## src/rtl/conv_pkg.sv

```systemverilog
// Shared geometry and FSM encoding for the convolution stream loader.
// Every width below is derived from DIM and PIX_W.
package conv_pkg;

    localparam int DIM       = 9;
    localparam int PIX_W     = 8;
    localparam int FRAME_PIX = DIM * DIM;
    localparam int MAT_W     = FRAME_PIX * PIX_W;
    localparam int IDX_W     = $clog2(FRAME_PIX);

    localparam logic [IDX_W-1:0] LAST_IDX = IDX_W'(FRAME_PIX - 1);

    typedef enum logic [1:0] {
        ST_LOAD  = 2'd0,
        ST_START = 2'd1,
        ST_WAIT  = 2'd2,
        ST_DRAIN = 2'd3
    } state_t;

endpackage

```

## src/rtl/conv_pix_mux.sv

```systemverilog
// Picks pixel idx_i out of a flat row-major matrix.
// Purely combinational, zero latency, no flow control.
module conv_pix_mux
    import conv_pkg::*;
(
    input  logic [MAT_W-1:0] mat_i,
    input  logic [IDX_W-1:0] idx_i,
    output logic [PIX_W-1:0] pix_o
);

    assign pix_o = mat_i[idx_i*PIX_W +: PIX_W];

endmodule

```

## src/rtl/conv_frame_loader.sv

```systemverilog
// Stream <-> flat-matrix bridge for the conv engine; optional watchdog via CONV_TIMEOUT_EN.
// Latency: start 1 cycle after last input accept, m_valid 1 cycle after done rises; s_ready only in LOAD, m_data held while !m_ready.
module conv_frame_loader
    import conv_pkg::*;
#(
    parameter int TMO_CYC = 4096
)
(
    input  logic             clk,
    input  logic             rst,
    input  logic             s_valid,
    output logic             s_ready,
    input  logic [PIX_W-1:0] s_data,
    output logic             conv_start,
    output logic [MAT_W-1:0] conv_in,
    input  logic             conv_done,
    input  logic [MAT_W-1:0] conv_out,
    output logic             m_valid,
    input  logic             m_ready,
    output logic [PIX_W-1:0] m_data,
    output logic             m_last,
    output logic             busy,
    output logic             tmo_err
);

    state_t           state_q, state_d;
    logic [IDX_W-1:0] idx_q, idx_d;
    logic [MAT_W-1:0] conv_in_q, conv_in_d;
    logic [MAT_W-1:0] out_buf_q, out_buf_d;
    logic             done_q;
    logic             done_rise;
    logic             tmo_hit;

    // done_q tracks the level in every state, so a done still high from the
    // previous frame is seen as already-high when WAIT is entered.
    assign done_rise = conv_done && !done_q;

`ifdef CONV_TIMEOUT_EN
    localparam int TMO_W = $clog2(TMO_CYC + 1);

    logic [TMO_W-1:0] tmo_cnt_q, tmo_cnt_d;
    logic             tmo_err_q;

    assign tmo_hit   = (state_q == ST_WAIT) && !done_rise &&
                       (tmo_cnt_q == TMO_W'(TMO_CYC - 1));
    assign tmo_cnt_d = ((state_q == ST_WAIT) && (state_d == ST_WAIT)) ?
                       tmo_cnt_q + 1'b1 : '0;

    always_ff @(posedge clk or negedge rst) begin
        if (!rst) begin
            tmo_cnt_q <= '0;
            tmo_err_q <= 1'b0;
        end else begin
            tmo_cnt_q <= tmo_cnt_d;
            tmo_err_q <= tmo_err_q | tmo_hit;
        end
    end

    assign tmo_err = tmo_err_q;
`else
    logic unused_tmo;

    assign unused_tmo = ^TMO_CYC;
    assign tmo_hit    = 1'b0;
    assign tmo_err    = 1'b0;
`endif

    always_comb begin
        state_d    = state_q;
        idx_d      = idx_q;
        conv_in_d  = conv_in_q;
        out_buf_d  = out_buf_q;
        s_ready    = 1'b0;
        conv_start = 1'b0;
        m_valid    = 1'b0;
        m_last     = 1'b0;
        busy       = 1'b1;

        case (state_q)
            ST_LOAD: begin
                busy    = 1'b0;
                s_ready = 1'b1;
                if (s_valid) begin
                    conv_in_d[idx_q*PIX_W +: PIX_W] = s_data;
                    if (idx_q == LAST_IDX) begin
                        idx_d   = '0;
                        state_d = ST_START;
                    end else begin
                        idx_d = idx_q + 1'b1;
                    end
                end
            end
            ST_START: begin
                conv_start = 1'b1;
                state_d    = ST_WAIT;
            end
            ST_WAIT: begin
                if (done_rise) begin
                    out_buf_d = conv_out;
                    state_d   = ST_DRAIN;
                end else if (tmo_hit) begin
                    // Emit a zero frame so downstream framing stays aligned.
                    out_buf_d = '0;
                    state_d   = ST_DRAIN;
                end
            end
            ST_DRAIN: begin
                m_valid = 1'b1;
                m_last  = (idx_q == LAST_IDX);
                if (m_ready) begin
                    if (idx_q == LAST_IDX) begin
                        idx_d   = '0;
                        state_d = ST_LOAD;
                    end else begin
                        idx_d = idx_q + 1'b1;
                    end
                end
            end
            default: begin
                idx_d   = '0;
                state_d = ST_LOAD;
            end
        endcase
    end

    always_ff @(posedge clk or negedge rst) begin
        if (!rst) begin
            state_q   <= ST_LOAD;
            idx_q     <= '0;
            conv_in_q <= '0;
            out_buf_q <= '0;
            done_q    <= 1'b0;
        end else begin
            state_q   <= state_d;
            idx_q     <= idx_d;
            conv_in_q <= conv_in_d;
            out_buf_q <= out_buf_d;
            done_q    <= conv_done;
        end
    end

    assign conv_in = conv_in_q;

    conv_pix_mux u_pix_mux (
        .mat_i (out_buf_q),
        .idx_i (idx_q),
        .pix_o (m_data)
    );

endmodule

```

## config.mk

```make
export PLATFORM = asap7
export DESIGN_NAME = conv_frame_loader
export DESIGN_NICKNAME = d
export VERILOG_FILES = /design/src/rtl/conv_pkg.sv /design/src/rtl/conv_pix_mux.sv /design/src/rtl/conv_frame_loader.sv
export SDC_FILE = /design/constraint.sdc
export NUM_CORES = 2
export LEC_CHECK = 0
export ABC_AREA = 1
export BUFFER_PORTS_ARGS = -buffer_cell BUFx2_ASAP7_75t_R
export CAP_MARGIN = 10
export CORE_MARGIN = 1
export CORE_UTILIZATION = 25
export CORNER = TC
export CTS_CLUSTER_SIZE = 10
export DETAILED_ROUTE_END_ITERATION = 8
export PLACE_DENSITY = 0.49
export SLEW_MARGIN = 20
export SYNTH_ARGS = -nofsm -noshare
export SYNTH_HDL_FRONTEND = slang
export SYNTH_SLANG_ARGS = --single-unit
```

## constraint.sdc

```tcl
# times in ps, capacitances in fF
create_clock -name clk -period 585 [get_ports clk]
set_clock_uncertainty 5 [all_clocks]
set_input_delay 58.5 -clock clk [delete_from_list [all_inputs] [get_ports clk]]
set_output_delay 58.5 -clock clk [all_outputs]
set_load 2 [all_outputs]
```

# --- Yosys cells after proc, flatten, opt, wreduce, memory -nomap -nowiden ---
# Index checks and enable logic that the tools add are counted.
op_classes:
  muxes: 17
  shift: 3
  addsub: 2
  n_reduce_logical: 8
  eq_ne: 9
ops:
  columns: ["cell", "count"]
  rows:
  - ["bitwise mux 648 bit", 1]
  - ["2-to-1 mux 648 bit", 1]
  - ["variable shift 8 x 34 -> 648 bit (first input constant)", 1]
  - ["variable part select 648 x 11 -> 8 bit", 1]
  - ["variable part select 8 x 34 -> 648 bit", 1]
  - ["negation 10 -> 34 bit", 1]
  - ["2-to-1 mux 7 bit", 3]
  - ["case mux 7 bit (2 select lines)", 1]
  - ["2-to-1 mux 2 bit", 5]
  - ["inequality test 2 bit (second input constant)", 5]
  - ["case mux 2 bit (4 select lines)", 1]
  - ["adder 7 x 1 -> 7 bit (second input constant)", 1]
  - ["equality test 7 bit (second input constant)", 1]
  - ["2-to-1 mux 1 bit", 5]
  - ["AND reduction 5 bit", 1]
  - ["equality test 2 bit (second input constant)", 2]
  - ["AND reduction 2 bit", 2]
  - ["AND reduction 3 bit", 1]
  - ["equality test 2 x 1 -> 1 bit (second input constant)", 1]
  - ["logical NOT 2 bit", 1]
  - ["nonzero test 2 bit", 1]
  - ["logical AND 1 bit", 1]
  - ["logical NOT 1 bit", 1]
totals:
  in_bits: 661
  wordCells: 44
  output_inout_bits: 662
  register_bits: 1306

# --- Logic depth before layout (Yosys ltp) ---
logic_depth:
  depth_word: 4
  depth_mapped: 13

# --- By module ---
# A second synthesis with hierarchy kept.
unflattened:
  hier_cells: 7857
  area_unflattened_um2: 1062.095
by_module_without_submodules:
  columns: ["module", "area_per_inst_um2", "cells_per_inst", "instances"]
  rows:
  - ["conv_frame_loader", 921.033, 6486, 1]
  - ["conv_pix_mux", 141.062, 1371, 1]

# --- Worst setup path after synthesis ---
# No wires, ideal clock.
synth_path:
  path_kind: "register to output"
  start: "reg idx_q[0]"
  end: "out m_data[1]"
  path_slack_ps: 190.3
  n_path_buf: 3
  stages_incl_launch_ff: 11
  required_time_ps: 521.5
  t_arrival_ps: 331.2
  cell_sequence: "DFFASRHQNx1 > BUFx2 > NOR2x1 > BUFx2 > BUFx2 > AOI22x1 > AOI21x1 > NOR3x1 > AOI21x1 > NAND2x1 > NAND2x1"
synth_between:
  elab_chain_cells: 1
synth_lines:
  columns: ["element", "line_no", "text"]
  rows:
  - ["start: declaration", "conv_frame_loader.sv:27", "logic [IDX_W-1:0] idx_q, idx_d;"]
  - ["start signal: assignment", "conv_frame_loader.sv:135", "idx_q <= idx_d;"]
  - ["variable part select 648 x 11 -> 8 bit", "conv_pix_mux.sv:11", "assign pix_o = mat_i[idx_i*PIX_W +: PIX_W];"]
  - ["end: declaration", "conv_frame_loader.sv:20", "output logic [PIX_W-1:0] m_data,"]
# No other way between the ends.

# --- Final worst setup path ---
layout_path:
  start: "reg idx_q[1]"
  end: "out m_data[2]"
# Same word-level chain as after synthesis.

==> impl_metrics.py <==
metrics = {
    "clock_network": {
        "cts-root-buf": "BUFx16f",
        "h-tree-depth": 4,
        "clk_path_buf_depth": 4,
        "clk_pin_slew_ps": 12,
        "clk_latency_ps": 123,
        "numCtsBuffers": 152,
        "cts_tree": "done",
        "cts_sinks": 1306,
    },
    "floorplan": {
        "coreArea_sq_um": 3806,
        "die_area_sq_um": 4079,
        "pin_count": 1323,
        "rows": 228,
        "fp.dieH_um": 63.87,
        "die_w_um": 63.87,
        "start_util_pct": 25.14,
    },
    "power": {
        "power_density_nw_per_um2": 10200,
        "leakagePower_nw": 1127,
        "vdd_ir_drop_max_mv": 3.977,
    },
    "drt": {
        "vias_per_cell": 7.028,
        "detail_route.wl_per_cell_um": 3.285,
        "drc": 0,
        "via_count": 87395,
        "ant_nets": 0,
        "routed_wl_um": 40850,
        "first_pass_iters": 4,
        "drt_first_iter_violations": 2030,
    },
    "finish": {
        "stdcell_area_sq_um": 1387,
        "num_antenna_cells": 0,
        "area_growth_pct": 44.93,
        "drive_gt1_share_pct": 38.21,
        "fillers": 17994,
        "nets": 12401,
        "utilization_pct": 36.44,
    },
    "logic_synthesis": {
        "ys.flop_type": "DFFASRHQNx1",
        "ys.warnings.count": 1,
        "yosys.area.top_type": "DFFASRHQNx1",
        "synthCells": 6650,
        "synthTopCellsByCount": "DFFASRHQNx1, INVx1, AO21x1",
        "synth_top_area_share_pct": 51.73,
        "synth.most_common_cell": "DFFASRHQNx1",
        "async_flop_share_pct": 100.0,
        "synth-seq-cells": 1306,
        "syn_avg_cell_area_sq_um": 0.1439,
        "syn-cell-area_sq_um": 957.0,
        "ys_top_cells_by_area": "DFFASRHQNx1, OAI21x1, AO21x1",
        "ys_seq_area_share_pct": 51.73,
        "yosysUniqueCellTypes": 33,
    },
    "worst_setup_path": {
        "critPathArrivalTime_ps": 517,
        "critPathMaxStageDelay_ps": 64,
        "cp-end-kind": "primary output",
        "cp.required_ps": 522,
        "cp_num_buf_inv": 3,
        "timing.critical_path.fanout_max": 24,
        "cp_slowest_cell": "DFFASRHQNx1",
        "critPathKind": "reg2out",
        "cp_cell_sequence": "BUFx6f, BUFx4f, OAI21x1, NAND2x1, AOI211x1, AOI21x1, AOI21x1, NAND2x1, BUFx3",
        "critical-path-top-delay-family": "compound AO/OA/AOI/OAI gates",
        "crit_path_start_kind": "flop",
    },
    "sta": {
        "period_minus_slack_ps": 580.8,
        "rsz0062_at_grt": "yes",
        "fmax_ghz": 1.722,
        "finalCritPeriodShare_pct": 99.28,
        "drv_slew": 37,
        "worst_pin_slew_ps": 332.9,
        "max-slew-margin-rel_pct": -4.037,
        "hold_viol": 0,
        "setup_ws_ps": 4.236,
        "setup_viol": 0,
        "hold_slack_ps": 9.152,
        "tns_ps": 0,
    },
    "global_route": {
        "track_usage_pct": 11.31,
        "grt_pass1_wl_um": 54340,
        "grt_overflow": 0,
        "grt_max_degree": 190,
        "grt_pass1_vias": 75343,
    },
    "place": {
        "io_buffer_count": 1321,
        "hpwl_um": 29440,
        "gp_congestion": 0.6014,
        "placed_area_sq_um": 1116,
        "post-place-ws_ps": 29.91,
    },
    "run": {
        "max-cap-violations": 0,
    },
    "status": {
        "violations": "slew limit",
        "outcome": "complete, but fails checks",
    },
    "worst_hold_path": {
        "hold_path.class": "in2reg",
    },
}
-- area by class of cell --
type                            instances  area (sq um)  area share [%]
Tap cell                              686         20.00           1.442
Sequential cell                      1306         495.1           35.69
Timing Repair Buffer                 4079         316.3           22.81
Clock inverter                          8         3.033          0.2187
Clock buffer                          155         65.22           4.702
Timing Repair inverter                  1       0.08748        0.006307
Tie cell                             1307         57.17           4.122
Inverter                             1289         57.12           4.119
Multi-Input combinational cell       3604         373.0           26.89
-- worst paths after layout --
path / end / cells after the start / slack (ps) / from
worst max register to register: conv_in[406] / 13 / 19 / idx_q[0]
worst min register to register: conv_in[89] / 1 / 51 / conv_in[89]
worst min-delay path: out_buf_q[582] / 5 / 9 / conv_out[582]
min in group asynchronous: conv_in[342] / 5 / 26 / rst
worst max-delay path: m_data[2] / 9 / 4 / idx_q[1]
max in group asynchronous: out_buf_q[95] / 6 / 399 / rst
-- placed cells by master, fill, tap and decap left out, types with 8 or more instances in the layout --
master / Yosys / final
XOR2x2: 9 / 9
AO22x1: 17 / 17
NOR2x1: 487 / 468
BUFx24: 0 / 148
OAI22x1: 300 / 300
OAI21x1: 600 / 600
AND2x2: 106 / 106
NOR3x1: 9 / 9
BUFx3: 47 / 162
BUFx12f: 0 / 12
BUFx6f: 0 / 52
NAND2x2: 6 / 9
BUFx16f: 0 / 32
OA21x2: 13 / 13
AO21x1: 726 / 726
BUFx10: 0 / 11
BUFx2: 396 / 3802
AND5x1: 8 / 8
TIEHIx1: 1 / 1306
AOI21x1: 185 / 185
NAND2x1: 356 / 353
AOI211x1: 9 / 9
AOI22x1: 176 / 176
DFFASRHQNx1: 1306 / 1306
NAND3x1: 16 / 16
INVx1: 1280 / 1269
NOR2x2: 14 / 33
AND3x1: 484 / 484
OR3x1: 18 / 18
INVx2: 9 / 9
OR2x2: 56 / 56
-- timing repair --
action	CTS	global route
setup buffers	23	39
hold endpoints to repair	819	323
gates cloned	20	8
hold buffers	1982	508
pin swaps	54	63
setup endpoints to repair	9	16
-- registers in the layout (all words and copies together), names as in the netlist --
register,flops
state_q,2
idx_q,7
conv_in,648
out_buf_q,648
done_q,1
-- kinds of logic after synthesis --
family	share of synthesized area (%)
AO/OA/AOI/OAI	23.99
XOR/XNOR	0.1508
buffers and inverters	9.419
flip-flops	51.73
other	0.009141
AND/OR/NAND/NOR	14.69
-- report_power, final --
group          internal, mW  switching, mW
registers              3.65          0.538
logic                  2.70           3.53
clock network          2.54           1.19
total                  8.90           5.25
-- worst register-to-register path, stage delays in order, from the launching register on --
cell	delay, ps
DFFASRHQNx1	69
BUFx3	29
BUFx3	19
NAND2x2	24
BUFx6f	24
NOR2x2	21
NAND2x2	25
NOR2x1	22
NOR2x2	22
NOR2x2	33
NAND2x2	63
BUFx10	60
NOR2x1	94
OAI22x1	25
-- metal layers --
metal,track usage (%),up-vias,wire (um)
M3,23.05,6451,19990
M1,-,30188,-
M2,25.25,49776,14480
M5,2.585,8,1447
M7,0,-,0
M4,4.372,970,4928
M6,0.01050,2,4
-- per-stage QoR --
step                      instances  total power, mW
after floorplan                7955            7.821
after global placement         9686            9.144
after detailed placement       9686            9.168
after CTS                     11874            13.90
after global routing          12435            14.60
final                         12435            14.15
Note: power is estimated with default switching activity, not from simulation.
